## config.mk

```make
export PLATFORM = ihp-sg13g2
export DESIGN_NAME = cdb_arbiter
export DESIGN_NICKNAME = d
export VERILOG_FILES = /design/src/rtl/cdb_pkg.sv /design/src/rtl/rr_arbiter.sv /design/src/rtl/cdb_arbiter.sv
export SDC_FILE = /design/constraint.sdc
export NUM_CORES = 1
export LEC_CHECK = 0
export BUFFER_PORTS_ARGS = -buffer_cell sg13g2_buf_4
export CAP_MARGIN = 5
export CELL_PAD_IN_SITES_DETAIL_PLACEMENT = 1
export CELL_PAD_IN_SITES_GLOBAL_PLACEMENT = 1
export CORE_ASPECT_RATIO = 0.8
export CORE_MARGIN = 22
export CORE_UTILIZATION = 40
export DETAILED_ROUTE_END_ITERATION = 16
export PLACE_DENSITY = 0.89
export RECOVER_POWER = 50
export REMOVE_ABC_BUFFERS = 1
export SYNTH_ARGS = -nofsm -noshare
export SYNTH_HDL_FRONTEND = slang
export SYNTH_HIERARCHICAL = 1
export SYNTH_SLANG_ARGS = --single-unit
```

## constraint.sdc

```tcl
create_clock -name clk -period 1.4 [get_ports clk]
set_input_delay 0.07 -clock clk [delete_from_list [all_inputs] [get_ports clk]]
set_output_delay 0.07 -clock clk [all_outputs]
set_load 0.02 [all_outputs]
```

## src/rtl/cdb_pkg.sv

```systemverilog
// Shared definitions for the Common Data Bus arbiter: widths, producer label
// encoding and the round-robin pointer helper.
package cdb_pkg;

    localparam int LW_DEF   = 4;
    localparam int DW_DEF   = 32;
    localparam int NO_LABEL = 0;

    // Producer labels: reservation-queue entries and functional units
    localparam logic [3:0] QUE_ADD1 = 4'd1;
    localparam logic [3:0] QUE_ADD2 = 4'd2;
    localparam logic [3:0] QUE_ADD3 = 4'd3;
    localparam logic [3:0] QUE_MUL1 = 4'd4;
    localparam logic [3:0] QUE_MUL2 = 4'd5;
    localparam logic [3:0] QUE_LD1  = 4'd6;
    localparam logic [3:0] QUE_LD2  = 4'd7;
    localparam logic [3:0] FU_ADD   = 4'd8;
    localparam logic [3:0] FU_MUL   = 4'd9;
    localparam logic [3:0] FU_LD    = 4'd10;

    typedef enum logic {
        SLOT_EMPTY = 1'b0,
        SLOT_FULL  = 1'b1
    } slot_state_e;

    function automatic int rr_next(input int idx, input int n);
        return (idx + 1 >= n) ? 0 : idx + 1;
    endfunction

endpackage

```

## src/rtl/rr_arbiter.sv

```systemverilog
// Combinational round-robin picker: first requester at or after ptr, wrapping
// at N. The pointer register lives in the parent.
module rr_arbiter #(
    parameter int N  = 4,
    parameter int PW = (N > 1) ? $clog2(N) : 1
) (
    input  logic [N-1:0]  req,
    input  logic [PW-1:0] ptr,
    output logic [N-1:0]  grant,
    output logic [PW-1:0] grant_idx,
    output logic          grant_valid
);

    logic [PW-1:0] idx_s;
    logic          hit_s;

    // Scan from ptr upward, latching only the first hit
    always_comb begin
        grant       = {N{1'b0}};
        grant_idx   = {PW{1'b0}};
        grant_valid = 1'b0;
        idx_s       = {PW{1'b0}};
        hit_s       = 1'b0;
        for (int k = 0; k < N; k++) begin
            idx_s        = PW'((int'(ptr) + k) % N);
            hit_s        = !grant_valid && req[idx_s];
            grant[idx_s] = grant[idx_s] | hit_s;
            grant_idx    = hit_s ? idx_s : grant_idx;
            grant_valid  = grant_valid | hit_s;
        end
    end

endmodule

```

## src/rtl/cdb_arbiter.sv

```systemverilog
// Common Data Bus arbiter: one-entry result slot per functional unit, one
// round-robin grant per cycle, registered broadcast of label and data.
module cdb_arbiter
    import cdb_pkg::*;
#(
    parameter int NREQ = 4,
    parameter int DW   = DW_DEF,
    parameter int LW   = LW_DEF
) (
    input  logic                 clk,
    input  logic                 RST,
    input  logic                 FLUSH,
    input  logic [NREQ-1:0]      reqValid,
    input  logic [NREQ*LW-1:0]   reqLabel,
    input  logic [NREQ*DW-1:0]   reqData,
    output logic [NREQ-1:0]      reqAck,
    output logic                 BCEN,
    output logic [LW-1:0]        BClabel,
    output logic [DW-1:0]        BCdata,
    output logic [NREQ-1:0]      pending,
    output logic                 labelErr
);

    localparam int PW = (NREQ > 1) ? $clog2(NREQ) : 1;

    slot_state_e   slot_q       [NREQ];
    slot_state_e   slot_d       [NREQ];
    logic [LW-1:0] slot_label_q [NREQ];
    logic [LW-1:0] slot_label_d [NREQ];
    logic [DW-1:0] slot_data_q  [NREQ];
    logic [DW-1:0] slot_data_d  [NREQ];
    logic [PW-1:0] ptr_q, ptr_d;
    logic          bcen_q, bcen_d;
    logic [LW-1:0] bclabel_q, bclabel_d;
    logic [DW-1:0] bcdata_q, bcdata_d;
    logic          label_err_q, label_err_d;

    logic [NREQ-1:0] full_s;
    logic [NREQ-1:0] bad_label_s;
    logic [NREQ-1:0] grant_s;
    logic [NREQ-1:0] ack_s;
    logic [PW-1:0]   grant_idx_s;
    logic            grant_valid_s;

    // Slot occupancy and label-0 detection
    always_comb begin
        full_s      = {NREQ{1'b0}};
        bad_label_s = {NREQ{1'b0}};
        for (int i = 0; i < NREQ; i++) begin
            full_s[i]      = (slot_q[i] == SLOT_FULL);
            bad_label_s[i] = reqValid[i] && (reqLabel[i*LW +: LW] == LW'(NO_LABEL));
        end
    end

    rr_arbiter #(
        .N  (NREQ),
        .PW (PW)
    ) u_rr (
        .req         (full_s),
        .ptr         (ptr_q),
        .grant       (grant_s),
        .grant_idx   (grant_idx_s),
        .grant_valid (grant_valid_s)
    );

    // A full slot can take a new result only in the cycle it is being granted
    always_comb begin
        ack_s = {NREQ{1'b0}};
        for (int i = 0; i < NREQ; i++) begin
            ack_s[i] = reqValid[i] && !bad_label_s[i] && !FLUSH && !RST
                       && (!full_s[i] || grant_s[i]);
        end
    end

    // Next state for slots, pointer and broadcast register
    always_comb begin
        slot_d       = slot_q;
        slot_label_d = slot_label_q;
        slot_data_d  = slot_data_q;
        ptr_d        = ptr_q;
        bcen_d       = 1'b0;
        bclabel_d    = bclabel_q;
        bcdata_d     = bcdata_q;
        label_err_d  = label_err_q | (|bad_label_s);
        if (FLUSH) begin
            for (int i = 0; i < NREQ; i++) begin
                slot_d[i] = SLOT_EMPTY;
            end
        end else begin
            if (grant_valid_s) begin
                bcen_d              = 1'b1;
                bclabel_d           = slot_label_q[grant_idx_s];
                bcdata_d            = slot_data_q[grant_idx_s];
                slot_d[grant_idx_s] = SLOT_EMPTY;
                ptr_d               = PW'(rr_next(int'(grant_idx_s), NREQ));
            end else begin
                bcen_d = 1'b0;
            end
            for (int i = 0; i < NREQ; i++) begin
                slot_d[i]       = ack_s[i] ? SLOT_FULL : slot_d[i];
                slot_label_d[i] = ack_s[i] ? reqLabel[i*LW +: LW] : slot_label_d[i];
                slot_data_d[i]  = ack_s[i] ? reqData[i*DW +: DW] : slot_data_d[i];
            end
        end
    end

    // State registers with synchronous reset
    always_ff @(posedge clk) begin
        if (RST) begin
            for (int i = 0; i < NREQ; i++) begin
                slot_q[i]       <= SLOT_EMPTY;
                slot_label_q[i] <= {LW{1'b0}};
                slot_data_q[i]  <= {DW{1'b0}};
            end
            ptr_q       <= {PW{1'b0}};
            bcen_q      <= 1'b0;
            bclabel_q   <= {LW{1'b0}};
            bcdata_q    <= {DW{1'b0}};
            label_err_q <= 1'b0;
        end else begin
            slot_q       <= slot_d;
            slot_label_q <= slot_label_d;
            slot_data_q  <= slot_data_d;
            ptr_q        <= ptr_d;
            bcen_q       <= bcen_d;
            bclabel_q    <= bclabel_d;
            bcdata_q     <= bcdata_d;
            label_err_q  <= label_err_d;
        end
    end

    assign reqAck   = ack_s;
    assign BCEN     = bcen_q;
    assign BClabel  = bclabel_q;
    assign BCdata   = bcdata_q;
    assign pending  = full_s;
    assign labelErr = label_err_q;

endmodule

```

[After elaboration in Yosys (flattened, before gate mapping)]
Index checks and enable logic that the tools add are counted.
Word-level totals
  bits in registers: 188
  input bits: 151
  output and inout port bits: 46
  word-level logic and storage cells: 151
Cells by class
  $add $sub $neg: 4
  magnitude comparators: 11
  mux-type cells: 46
  bitwise logic cells: 13
  reduce and logical (&&, ||, !) cells: 60
Operator list (count)
  32-bit binary-select mux with 2-bit select: 1
  32-bit two-way mux: 2
  1-bit logical AND: 28
  1-bit two-way mux: 18
  1-bit binary-select mux with 2-bit select: 8
  4-bit zero test: 4
  1-bit zero test: 13
  4-bit bitwise mux: 3
  2-bit by 3-bit less-than comparator with 1-bit output, second input constant: 4
  4-bit two-way mux: 3
  1-bit demux with 2-bit select: 5
  2-bit two-way mux: 5
  2-bit AND reduction: 5
  4-bit AND: 2
  4-bit binary-select mux with 2-bit select: 1
  2-bit by 1-bit >= comparator with 1-bit output, second input constant: 4
  1-bit bitwise OR: 8
  2-bit nonzero test: 4
  3-bit >= comparator, second input constant: 2
  2-bit adder, second input constant: 2
  1-bit logical OR: 4
  4-bit inverter: 1
  4-bit OR reduction: 1
  2-bit by 1-bit adder with 3-bit output, second input constant: 1
  other kinds (5): 5

[Longest topological paths before layout]
Gate-level depths: netlist of the first run.
  depth in word-level cells: 20
  depth in mapped cells: 10
  mapped depth without buffers: 8

[Modules after synthesis]
The synthesis of the first run kept the hierarchy.
Modules (own cells, without submodules)
  cdb_arbiter: instances 1, cells each 880, area each 16037.4 um2, seq. area each 9209.9 um2
  rr_arbiter: instances 1, cells each 32, area each 303.0 um2, seq. area each 0.0 um2

[Worst setup path after synthesis of the first run]
Ideal clock, no wire load.
  kind: flip-flop to flip-flop
  start: reg slot_q (netlist bit pending[0])
  end: reg bcdata_q[20] (netlist: BCdata[20])
  library setup time: 0.126 ns
  arrival time: 1.268 ns
  required time: 1.274 ns
  setup slack: 0.006 ns
  cell stages (with the launch flop): 9
  buffers on the path: 2
  period minus slack after synthesis: 1.394 ns
  cell sequence: dfrbpq_1 inv_1 o21ai_1 a221oi_1 buf_2 buf_2 mux4_1 nand2_1 a21oi_1
On the way
  cells in the longest elaborated chain, start to end: 15
  elaborated cells between the ends (all ways): 26
  classes of those cells: mux: 15; bitwise: 4; reduce/logical: 7
Ends and longest elaborated chain
  start, declared: line cdb_arbiter.sv:26  | slot_state_e slot_q [NREQ];
  start signal, assigned: line cdb_arbiter.sv:121  | slot_q <= slot_d;
  1-bit binary-select mux with 2-bit select: line rr_arbiter.sv:26  | hit_s = !grant_valid && req[idx_s];
  1-bit two-way mux (implied by the code): line rr_arbiter.sv:26
  1-bit zero test: line rr_arbiter.sv:26
  1-bit logical AND: line rr_arbiter.sv:26
  1-bit bitwise OR: line rr_arbiter.sv:29  | grant_valid = grant_valid | hit_s;
  1-bit zero test: line rr_arbiter.sv:26
  1-bit logical AND: line rr_arbiter.sv:26
  1-bit bitwise OR: line rr_arbiter.sv:29
  1-bit zero test: line rr_arbiter.sv:26
  1-bit logical AND: line rr_arbiter.sv:26
  2-bit two-way mux (*): line rr_arbiter.sv:28  | grant_idx = hit_s ? idx_s : grant_idx;
  named net grant_idx_s[0]: line cdb_arbiter.sv:42  | logic [PW-1:0] grant_idx_s;
  2-bit inverter with 3-bit output (implied by the code) (*): line cdb_arbiter.sv:93  | bcdata_d = slot_data_q[grant_idx_s];
  32-bit binary-select mux with 2-bit select (*): line cdb_arbiter.sv:93
  32-bit two-way mux (implied by the code) (*) (2 in series): line cdb_arbiter.sv:93
  end signal, assigned: line cdb_arbiter.sv:118  | bcdata_q <= {DW{1'b0}};
  end signal, assigned: line cdb_arbiter.sv:127  | bcdata_q <= bcdata_d;
  end, declared: line cdb_arbiter.sv:35  | logic [DW-1:0] bcdata_q, bcdata_d;
Mark *: on every way through the listed nets, which the timed path passes. The rest lies on a longest branch. The select of a mux whose other input is x is not followed.
A chain may end at the register's enable or synchronous reset.

[Worst setup path after layout of the first run]
  start: reg slot_q (netlist bit pending[0])
  end: reg slot_data_q[50] (netlist bit)
On the way
  cells in the longest elaborated chain, start to end: 19
  elaborated cells between the ends (all ways): 33
  classes of those cells: mux: 17; bitwise: 7; reduce/logical: 9
Ends and longest elaborated chain
  1-bit binary-select mux with 2-bit select: line rr_arbiter.sv:26
  1-bit two-way mux (implied by the code): line rr_arbiter.sv:26
  1-bit bitwise OR: line rr_arbiter.sv:27  | grant[idx_s] = grant[idx_s] | hit_s;
  4-bit AND (no line)
  1-bit binary-select mux with 2-bit select: line rr_arbiter.sv:27
  1-bit two-way mux (implied by the code): line rr_arbiter.sv:27
  1-bit bitwise OR: line rr_arbiter.sv:27
  4-bit bitwise mux: line rr_arbiter.sv:27
  [4 not listed]
  1-bit binary-select mux with 2-bit select: line rr_arbiter.sv:27
  1-bit two-way mux (implied by the code): line rr_arbiter.sv:27
  1-bit bitwise OR: line rr_arbiter.sv:27
  4-bit bitwise mux (*): line rr_arbiter.sv:27
  named net grant_s[2]: line cdb_arbiter.sv:40  | logic [NREQ-1:0] grant_s;
  1-bit logical OR (*): line cdb_arbiter.sv:71  | && (!full_s[i] || grant_s[i]);
  1-bit logical AND (*): line cdb_arbiter.sv:71
  2-bit AND reduction (no line) (*)
  end signal, assigned by index: line cdb_arbiter.sv:113  | slot_data_q[i] <= {DW{1'b0}};
  end signal, assigned: line cdb_arbiter.sv:123  | slot_data_q <= slot_data_d;
  end, declared: line cdb_arbiter.sv:30  | logic [DW-1:0] slot_data_q [NREQ];
Marks and branches as above.

==> results of run 1 <==
[layout make-up]
cell class                 count  area share
inverter                      11     0.00355
tie                          188      0.0468
clock inverter                 4    0.000747
timing repair buffer         549       0.317
clock buffer                  49      0.0516
multi-input combinational    642       0.264
sequential                   188       0.316
[worst max-delay path by stage]
stage                             from                            end  slack, ns  depth (start not counted)
2_1_floorplan  pending[0]$_SDFFE_PP0P_        BCdata[20]$_SDFFE_PP0P_      -2.46                          6
6_report       pending[0]$_SDFFE_PP0P_   slot_data_q[50]$_SDFFE_PP0P_      -0.28                         14
4_1_cts        pending[0]$_SDFFE_PP0P_                      reqAck[1]      -0.18                         10
3_3_place_gp   pending[1]$_SDFFE_PP0P_        BCdata[20]$_SDFFE_PP0P_      -0.09                          8
3_5_place_dp   pending[2]$_SDFFE_PP0P_  slot_data_q[106]$_SDFFE_PP0P_      -0.17                         10
5_1_grt        pending[0]$_SDFFE_PP0P_   slot_data_q[50]$_SDFFE_PP0P_      -0.40                         14
[worst max-delay path: stages, from the launching register on]
cell and delay (ns):
dfrbpq_2 0.22, buf_8 0.09, buf_8 0.07, nor3_2 0.09, a221oi_1 0.06, nor2_1 0.08, nand2b_1 0.08, nand4_1 0.18
inv_2 0.13, buf_2 0.13, buf_8 0.09, buf_16 0.09, buf_16 0.08, nand2_2 0.06, a21oi_2 0.08
[routing by layer]
metal / vias up / share of wire
Metal1: 4536 / -
Metal2: 5501 / 0.55
Metal3: 751 / 0.35
Metal4: 3 / 0.10
Metal5: - / 0.00028
[kinds of logic after synthesis]
kind of cell,synth area share
and+or+nand+nor,0.187
AOI/OAI and AO/OA,0.113
DFF,0.564
buffers and inverters,0.0513
muxes,0.0839
xor gates and xnor gates,0.000888
other,0.000444
[Yosys cell counts (all sizes together), types with 4 or more instances]
library cell	number	area share
a21oi	185	0.10
or4	4	0.0036
buf	70	0.047
nand2b	8	0.0044
dfrbpq	188	0.56
nand3	4	0.0022
nand2	358	0.16
nand4	6	0.0040
inv	11	0.0041
mux4	36	0.084
a221oi	5	0.0044
o21ai	5	0.0028
nor2	16	0.0073
[power by group through the flow]
stage / combinational, uW / clock (uW) / sequential [uW]
detailed placement: 1300 / 0 / 7600
global placement: 1270 / 0 / 7600
finish: 2340 / 5400 / 7570
floorplan: 743 / 0 / 7600
global route: 2420 / 5600 / 7570
CTS: 1850 / 5180 / 7550
[sequential cells by signal, summed over array words and instances, names as in the netlist]
register / cells
BCEN: 1
slot_data_q: 128
labelErr: 1
BClabel: 4
BCdata: 32
slot_label_q: 16
ptr_q: 2
pending: 4
[placed cells by master, fill, tap and decap left out]
master	count
buf_1	101
or4_1	4
nor3_2	2
nor4_1	3
nand2_1	184
inv_4	2
mux4_1	36
xor2_1	1
buf_2	24
a21oi_2	139
o21ai_1	5
nand2b_2	1
nand3_1	4
nor2_1	12
inv_1	7
buf_4	178
nor2b_2	1
inv_8	2
nor2_2	4
tiehi	188
buf_8	86
buf_16	61
nand2_2	174
a21oi_1	46
dlygate4sd3_1	148
dfrbpq_2	5
a221oi_1	5
dfrbpq_1	183
a22oi_1	3
nand3b_1	2
nand2b_1	7
nand4_1	6
and3_2	1
nor3_1	1
a21o_1	1
inv_2	4
[repair_timing]
action                     in CTS  in global routing
hold endpoints to repair      145                  2
resized for setup             196                355
setup endpoints to repair     174                190
setup buffers                  58                 28
hold buffers                  147                  2
pin swaps                      51                 97
[stage by stage]
stage,std cells,total power (uW)
finish,1631,15300
global route,1631,15600
CTS,1614,14600
detailed placement,1362,8910
global placement,1362,8870
floorplan,1029,8340
==> flow_metrics.tcl, run 1 <==
set metrics [dict create \
    status "finished, violations left" \
    violations "fanout limit, setup timing" \
    grt_pass1_wl_um 91900 \
    min_path_type "input pin to register" \
    synthesis.area_um2 16300 \
    final_area_um2 29200 \
    use_metal2 0.373 \
    dp_slack_ns -0.174 \
    cts_made_buffers 49 \
    timing.hold.ws_ns 0.0429 \
    vias_per_cell 6.62 \
    dr_total_vias 10800 \
    pwr-share-clk 0.353 \
    path_max_fanout 8 \
    cellLeakagePower_uw 0.808 \
    drive_above_1_share 0.419 \
    ys_types 27 \
    ys_ff_latch 188 \
    p_sw_uw 3100 \
    cts_max_path_buffers 3 \
    ant_nets 0 \
    metal3_usage 0.179 \
    grt_max_degree 17 \
    core_um2 40100 \
    critPathCaptureType "register" \
    p_int_uw 12200 \
    multiInputGateArea_um2 7710 \
    p_sw_frac 0.202 \
    r2r-end "slot_data_q[50]$_SDFFE_PP0P_" \
    hp-start "FLUSH" \
    p_comb_frac 0.153 \
    cts_root_buf "buf_8" \
    worst_pin_slew_ns 0.320 \
    grt_use_total 0.137 \
    synth_ff_type "dfrbpq_1" \
    utilization 0.728 \
    period_share 1.20 \
    drv_fanout 1 \
    io_pins 197 \
    finalClockSkew_ns 0.00670 \
    wl_metal3_um 26100 \
    hold-path-endpoint "slot_label_q[15]$_SDFFE_PP0P_" \
    layout_min_cycle_time_ns 1.68 \
    clk_pin_slew_ns 0.03 \
    antenna_found_initial 0 \
    antenna_cells 0 \
    cp.required_ns 1.64 \
    finalNetCount 1780 \
    fp.dieW_um 270 \
    cts_tree "done" \
    metal4_length_um 7500 \
    first_global_vias 10300 \
    start_kind "register" \
    wl_metal2_um 41200 \
    clk_latency_ns 0.38 \
    cts_sinks 188 \
    place_congestion 0.556 \
    crit_arrival_ns 1.93 \
    die_h_um 225 \
    io_buffer_count 196 \
    power_density_nw_per_um2 525 \
    rsz0062_at_grt "true" \
    ff_latch_area_um2 9220 \
    rows 47 \
    fillers 2235 \
    final_max_slew_viol_count 0 \
    htreeDepth 5 \
    dieArea_um2 60700 \
    setup_viol_count_final 187 \
    firstDrtPassIters 5 \
    yosysSeqAreaShare 0.564 \
    dp_hpwl_um 37100 \
    syn_avg_cell_area_um2 17.9 \
    overflow 0 \
    setup_ws_ns -0.284 \
    worstSetupPathType "register to register" \
    maxCapViolCount 0 \
    fmax_mhz 594 \
    routed_wl_um 74800 \
    ir_drop_mv 8.66 \
    fin_setup_tns_ns -29.86 \
    start_util 0.408 \
    netlist_instances 912 \
    drc_errors 0 \
    synthToLayoutAreaGrowth_pct 78.5 \
    maxSlewHeadroom 0.873 \
    rrSetupSlack_ns -0.28 \
    synth_warnings 4 \
    tap_cells 0 \
    power_frac_seq 0.494 \
    grt.busiest_layer "Metal2" \
    wl_per_cell_um 45.9 \
    hold_depth 4 \
    dpl_cell_area_um2 21300 \
    hold_viol_final 0 \
    rr_startpoint "pending[0]$_SDFFE_PP0P_" \
    grt.metal4_usage 0.0189 \
    drt_iter0_drc 901 \
    reg2reg_depth 14 \
]
No activity file was read; power rests on OpenSTA's default activity.
==> run 2, diff against run 1 <==
--- a/config.mk
+++ b/config.mk
@@ -12,6 +12,7 @@
 export CORE_ASPECT_RATIO = 0.8
 export CORE_MARGIN = 22
 export CORE_UTILIZATION = 40
+export CTS_BUF_LIST = sg13g2_buf_16
 export DETAILED_ROUTE_END_ITERATION = 16
 export PLACE_DENSITY = 0.89
 export RECOVER_POWER = 50
==> run 2 against run 1 <==
  * The flow still finishes with violations (fanout limit, setup timing)
  * Register-to-register slack better by 0.07 ns
  * Critical path depth is 4 lower
  * Clock power is 37% higher
  * Die area stayed put
  * Core utilization is 0.56 points lower
  * Maximum frequency is 3.2% higher
  * Flip-flop and latch count stayed put
  * Power is 12% higher
  * Global-route usage is 0.42 points lower
  * Cell area is 0.77% lower
  * Final cell count is 1.5% lower
==> flow_metrics.tcl, run 2 (synthesized netlist as in run 1, its figures left out) <==
set metrics [dict create \
    status "finished, violations left" \
    violations "fanout limit, setup timing" \
    crit_arrival_ns 1.56 \
    top_register "slot_data_q" \
    rows 47 \
    io_pins 197 \
    dp_slack_ns -0.174 \
    crit_chain "buf_8, inv_2, a221oi_1, nand2b_1, nand4_1, buf_2, inv_4, buf_16, buf_16, buf_16" \
    final_cell_mix "nand2_1, tiehi, dfrbpq_1" \
    grt_pass1_wl_um 88900 \
    slowest_delay_ns 0.20 \
    ir_drop_mv 7.72 \
    die_h_um 225 \
    fin_setup_tns_ns -11.87 \
    largest_reg_flops 128 \
    io_buffer_count 196 \
    hold_viol_final 0 \
    metal4_length_um 5900 \
    cts_root_buf "buf_16" \
    core_um2 40100 \
    cp_num_buf_inv 7 \
    clk_pin_slew_ns 0.02 \
    finalClockSkew_ns 0.0101 \
    drt_iter0_drc 905 \
    drv_fanout 1 \
    drive_above_1_share 0.390 \
    path_max_fanout 4 \
    wl_metal3_um 26000 \
    power_density_nw_per_um2 592 \
    worstSetupPathType "register to output port" \
    firstDrtPassIters 5 \
    vias_per_cell 6.54 \
    cts_made_buffers 49 \
    htreeDepth 5 \
    critPathCaptureType "output port" \
    maxCapViolCount 0 \
    tap_cells 0 \
    first_global_vias 10000 \
    fmax_mhz 613 \
    start_util 0.408 \
    hold_depth 3 \
    min_path_type "input pin to register" \
    ant_nets 0 \
    pwr-share-clk 0.433 \
    grt_max_degree 17 \
    place_congestion 0.556 \
    maxSlewHeadroom 0.884 \
    cellLeakagePower_uw 0.828 \
    p_comb_frac 0.124 \
    cts_max_path_buffers 3 \
    start_kind "register" \
    wl_per_cell_um 44.6 \
    worst_pin_slew_ns 0.292 \
    layout_min_cycle_time_ns 1.63 \
    drc_errors 0 \
    antenna_found_initial 0 \
    finalNetCount 1756 \
    dieArea_um2 60700 \
    antenna_cells 0 \
    setup_viol_count_final 159 \
    path_common_cell "buf_16" \
    final_max_slew_viol_count 0 \
    setup_ws_ns -0.233 \
    path_delay_family "buffers and inverters" \
    critPathSlowestCell "dfrbpq_2" \
    reg2reg_depth 12 \
    grt_use_total 0.133 \
    power_frac_seq 0.443 \
    period_share 1.17 \
    p_int_uw 13800 \
    cts_tree "done" \
    overflow 0 \
    dp_hpwl_um 37100 \
    fp.dieW_um 270 \
    clk_latency_ns 0.30 \
    worst-path-stages 10 \
    p_sw_frac 0.197 \
    wl_metal2_um 39800 \
    routed_wl_um 71700 \
    cts_sinks 188 \
    cp.required_ns 1.33 \
    synthToLayoutAreaGrowth_pct 77.1 \
    p_sw_uw 3370 \
    rsz0062_at_grt "true" \
    final_common_cell "nand2_1" \
    dr_total_vias 10500 \
]
## run 2: worst paths after layout
check | startpoint | slack, ns | to
worst min-delay path | reqValid[2] | 0.08 | labelErr$_SDFF_PP0_
worst max-delay path | ptr_q[0]$_SDFFE_PP0P_ | -0.23 | reqAck[1]
worst min register to register | BCdata[15]$_SDFFE_PP0P_ | 0.30 | BCdata[15]$_SDFFE_PP0P_
worst max register to register | ptr_q[0]$_SDFFE_PP0P_ | -0.21 | slot_data_q[84]$_SDFFE_PP0P_
## run 2: cell type report
type	count	area, um^2
clock buffers	49	2220
multi-input cells	642	7600
clock inverters	4	21.8
fillers	2216	11100
repair buffers	525	8410
flip-flops and latches	188	9220
tie cells	188	1360
inverters	11	102
## run 2: worst min-delay path, delay by kind of cell
kind            cells  cell delay, ns
compound gates      2            0.16
buf+inv             1            0.08
## run 2: timing repair
| item | CTS | global route |
|---|---|---|
| pin swaps | 9 | 109 |
| hold buffers | 146 | 1 |
| setup buffers | 21 | 31 |
| endpoints found under the setup margin | 168 | 174 |
| hold endpoints to repair | 145 | 1 |
| resized for setup | 83 | 392 |
## run 2: routing by layer
layer	vias up	part of all wire	GRT usage
Metal3	659	0.36	0.177
Metal1	4479	-	-
Metal2	5365	0.55	0.366
Metal4	8	0.082	0.0107
Metal5	-	0.00092	0
## run 2: metrics by stage
step                      area, um^2  std cells  hold WS, ns   util  power (uW)
final                          28900       1607       0.0790  0.722       17100
after global routing           28900       1607       0.0689  0.722       17400
after global placement         21300       1362        0.242  0.531        8870
after floorplan                16900       1029        0.123      -        8340
after CTS                      26600       1579       0.0483  0.663       16400
after detailed placement       21300       1362        0.245  0.531        8910
## run 2: power groups by stage
stage               clock network [uW]  logic [uW]  registers [uW]
floorplan                            0         743            7600
global placement                     0        1270            7600
detailed placement                   0        1300            7600
CTS                               7180        1680            7560
global route                      7590        2210            7590
finish                            7420        2130            7580
==> run 3, diff against run 2 <==
--- a/config.mk
+++ b/config.mk
@@ -5,7 +5,7 @@
 export SDC_FILE = /design/constraint.sdc
 export NUM_CORES = 1
 export LEC_CHECK = 0
-export BUFFER_PORTS_ARGS = -buffer_cell sg13g2_buf_4
+export BUFFER_PORTS_ARGS = -buffer_cell sg13g2_buf_2
 export CAP_MARGIN = 5
 export CELL_PAD_IN_SITES_DETAIL_PLACEMENT = 1
 export CELL_PAD_IN_SITES_GLOBAL_PLACEMENT = 1
==> run 3 against run 2 <==
  * The run still ends with fanout limit, setup timing unresolved
  * Count of clock-buffer cells in the layout unchanged
  * Sequential share of layout area increased by 1.7 points
  * Cell area decreased by 5.1%
  * Core utilization decreased by 3.7 points
  * Register-to-register slack improved by 0.096 ns
  * Via count decreased by 2.0%
  * Sequential power about the same
  * Die area unchanged
  * Largest cell class unchanged
  * Clock power about the same
  * Critical path depth increased by 2
  * Flip-flop and latch count unchanged
==> flow_metrics.tcl, run 3 (synthesized netlist as in run 1, its figures left out) <==
set metrics [dict create \
    status "finished, violations left" \
    violations "fanout limit, setup timing" \
    slowest_delay_ns 0.22 \
    setup_ws_ns -0.114 \
    crit_arrival_ns 1.67 \
    cts_max_path_buffers 3 \
    dp_slack_ns -0.221 \
    vias_per_cell 6.41 \
    rsz0062_at_grt "true" \
    highest_layer "Metal5" \
    cts_made_buffers 49 \
    cts_root_buf "buf_16" \
    cts_sinks 188 \
    drt_iter0_drc 843 \
    fmax_mhz 661 \
    hold_viol_final 0 \
    wl_metal3_um 24500 \
    maxSlewHeadroom 0.886 \
    first_global_vias 9882 \
    post-place-cells 1354 \
    rows 47 \
    utilization 0.685 \
    firstDrtPassIters 4 \
    clk_latency_ns 0.30 \
    place_congestion 0.563 \
    critPathSlowestCell "dfrbpq_2" \
    htreeDepth 5 \
    final_common_cell "nand2_1" \
    worst_pin_slew_ns 0.285 \
    grt_max_degree 17 \
    largest_reg_flops 128 \
    core_um2 40100 \
    tap_cells 0 \
    setup_viol_count_final 101 \
    period_share 1.08 \
    metal4_length_um 6200 \
    dieArea_um2 60700 \
    path_delay_family "simple AND/OR/NAND/NOR gates" \
    grt_use_total 0.130 \
    critPathCaptureType "register" \
    min_path_type "input pin to register" \
    ant_nets 0 \
    dr_total_vias 10300 \
    maxCapViolCount 0 \
    start_kind "register" \
    fillers 2363 \
    finalNetCount 1755 \
    wl_metal2_um 37600 \
    grt_pass1_wl_um 87600 \
    drc_errors 0 \
    start_util 0.408 \
    overflow 0 \
    synthToLayoutAreaGrowth_pct 68.1 \
    cts_tree "done" \
    final_cell_mix "nand2_1, tiehi, dfrbpq_1" \
    drv_fanout 1 \
    path_common_cell "buf_8" \
    clk_pin_slew_ns 0.02 \
    final_max_slew_viol_count 0 \
    antenna_found_initial 0 \
    layout_min_cycle_time_ns 1.51 \
    routed_wl_um 68300 \
    crit_chain "buf_2, nor3_2, a221oi_1, nor2_1, nand2b_1, nand4_1, inv_2, buf_8, buf_1, buf_8, nand2_1, a21oi_1" \
    io_buffer_count 196 \
    wl_per_cell_um 42.5 \
    power_density_nw_per_um2 617 \
    path_max_fanout 8 \
    antenna_cells 0 \
    cp.required_ns 1.56 \
    worst-path-stages 12 \
    final_cells 1606 \
    drive_above_1_share 0.329 \
    reg2reg_depth 12 \
    dp_hpwl_um 35600 \
    cellLeakagePower_uw 0.877 \
    finalClockSkew_ns 0.00890 \
    cp_num_buf_inv 5 \
    worstSetupPathType "register to register" \
    ir_drop_mv 8.13 \
    top_register "slot_data_q" \
    die_h_um 225 \
    fp.dieW_um 270 \
    hold_depth 3 \
    io_pins 197 \
]
-- run 3: changes by cell type in the layout (fill, tap and decap cells not counted), moves of 5 or more --
cell     change
a21oi_2     -39
buf_4      -144
buf_8        -5
nand2_1     +57
nand2_2     -57
buf_2      +154
buf_16       -5
a21oi_1     +39
-- run 3: final timing paths --
check	start	endpoint	slack, ns
max	pending[3]$_SDFFE_PP0P_	slot_data_q[39]$_SDFFE_PP0P_	-0.11
min	reqValid[3]	labelErr$_SDFF_PP0_	0.02
max reg2reg	pending[3]$_SDFFE_PP0P_	slot_data_q[39]$_SDFFE_PP0P_	-0.11
min reg2reg	BCdata[2]$_SDFFE_PP0P_	BCdata[2]$_SDFFE_PP0P_	0.29
-- run 3: where the power goes --
| part | switching, uW | internal [uW] |
|---|---|---|
| Sequential | 82.8 | 7490 |
| Combinational | 881 | 1070 |
| Clock | 2330 | 5090 |
-- run 3: worst register-to-register path: cells and delay by family, from the launching register on --
| family | cells | stage delay [ns] |
|---|---|---|
| buffers and inverters | 5 | 0.50 |
| AO/OA/AOI/OAI | 2 | 0.15 |
| flip-flops | 1 | 0.22 |
| AND/OR/NAND/NOR | 5 | 0.53 |
-- run 3: through the flow --
step           cell area (um^2)  hold WS (ns)  power, uW  setup TNS (ns)
2_1_floorplan             16900         0.123       8340         -260.78
3_3_place_gp              20200         0.241       8780          -10.38
3_5_place_dp              20200         0.248       8820          -16.70
4_1_cts                   25600       0.00456      16300          -0.797
5_1_grt                   27500       0.00830      17200          -15.87
6_report                  27500        0.0209      16900           -3.34
-- run 3: layout make-up --
cell class	instances	area, um^2	share of cell area
Inverter	11	114	0.00416
Clock buffer	49	2220	0.0809
Timing Repair Buffer	524	7340	0.267
Clock inverter	4	21.8	0.000793
Tie cell	188	1360	0.0497
Sequential cell	188	9220	0.336
Multi-Input combinational cell	642	7170	0.261
-- run 3: per-layer routing --
| metal | track usage | up-vias |
|---|---|---|
| Metal1 | - | 4473 |
| Metal2 | 0.363 | 5137 |
| Metal3 | 0.170 | 684 |
| Metal4 | 0.00957 | 3 |
| Metal5 | 0 | - |
-- run 3: timing repair --
action / 4_1_cts / 5_1_grt
pin swaps: 15 / 71
hold endpoints to repair: 141 / 2
setup endpoints to repair: 184 / 179
setup buffers: 31 / 28
resized for setup: 93 / 271
hold buffers: 142 / 2
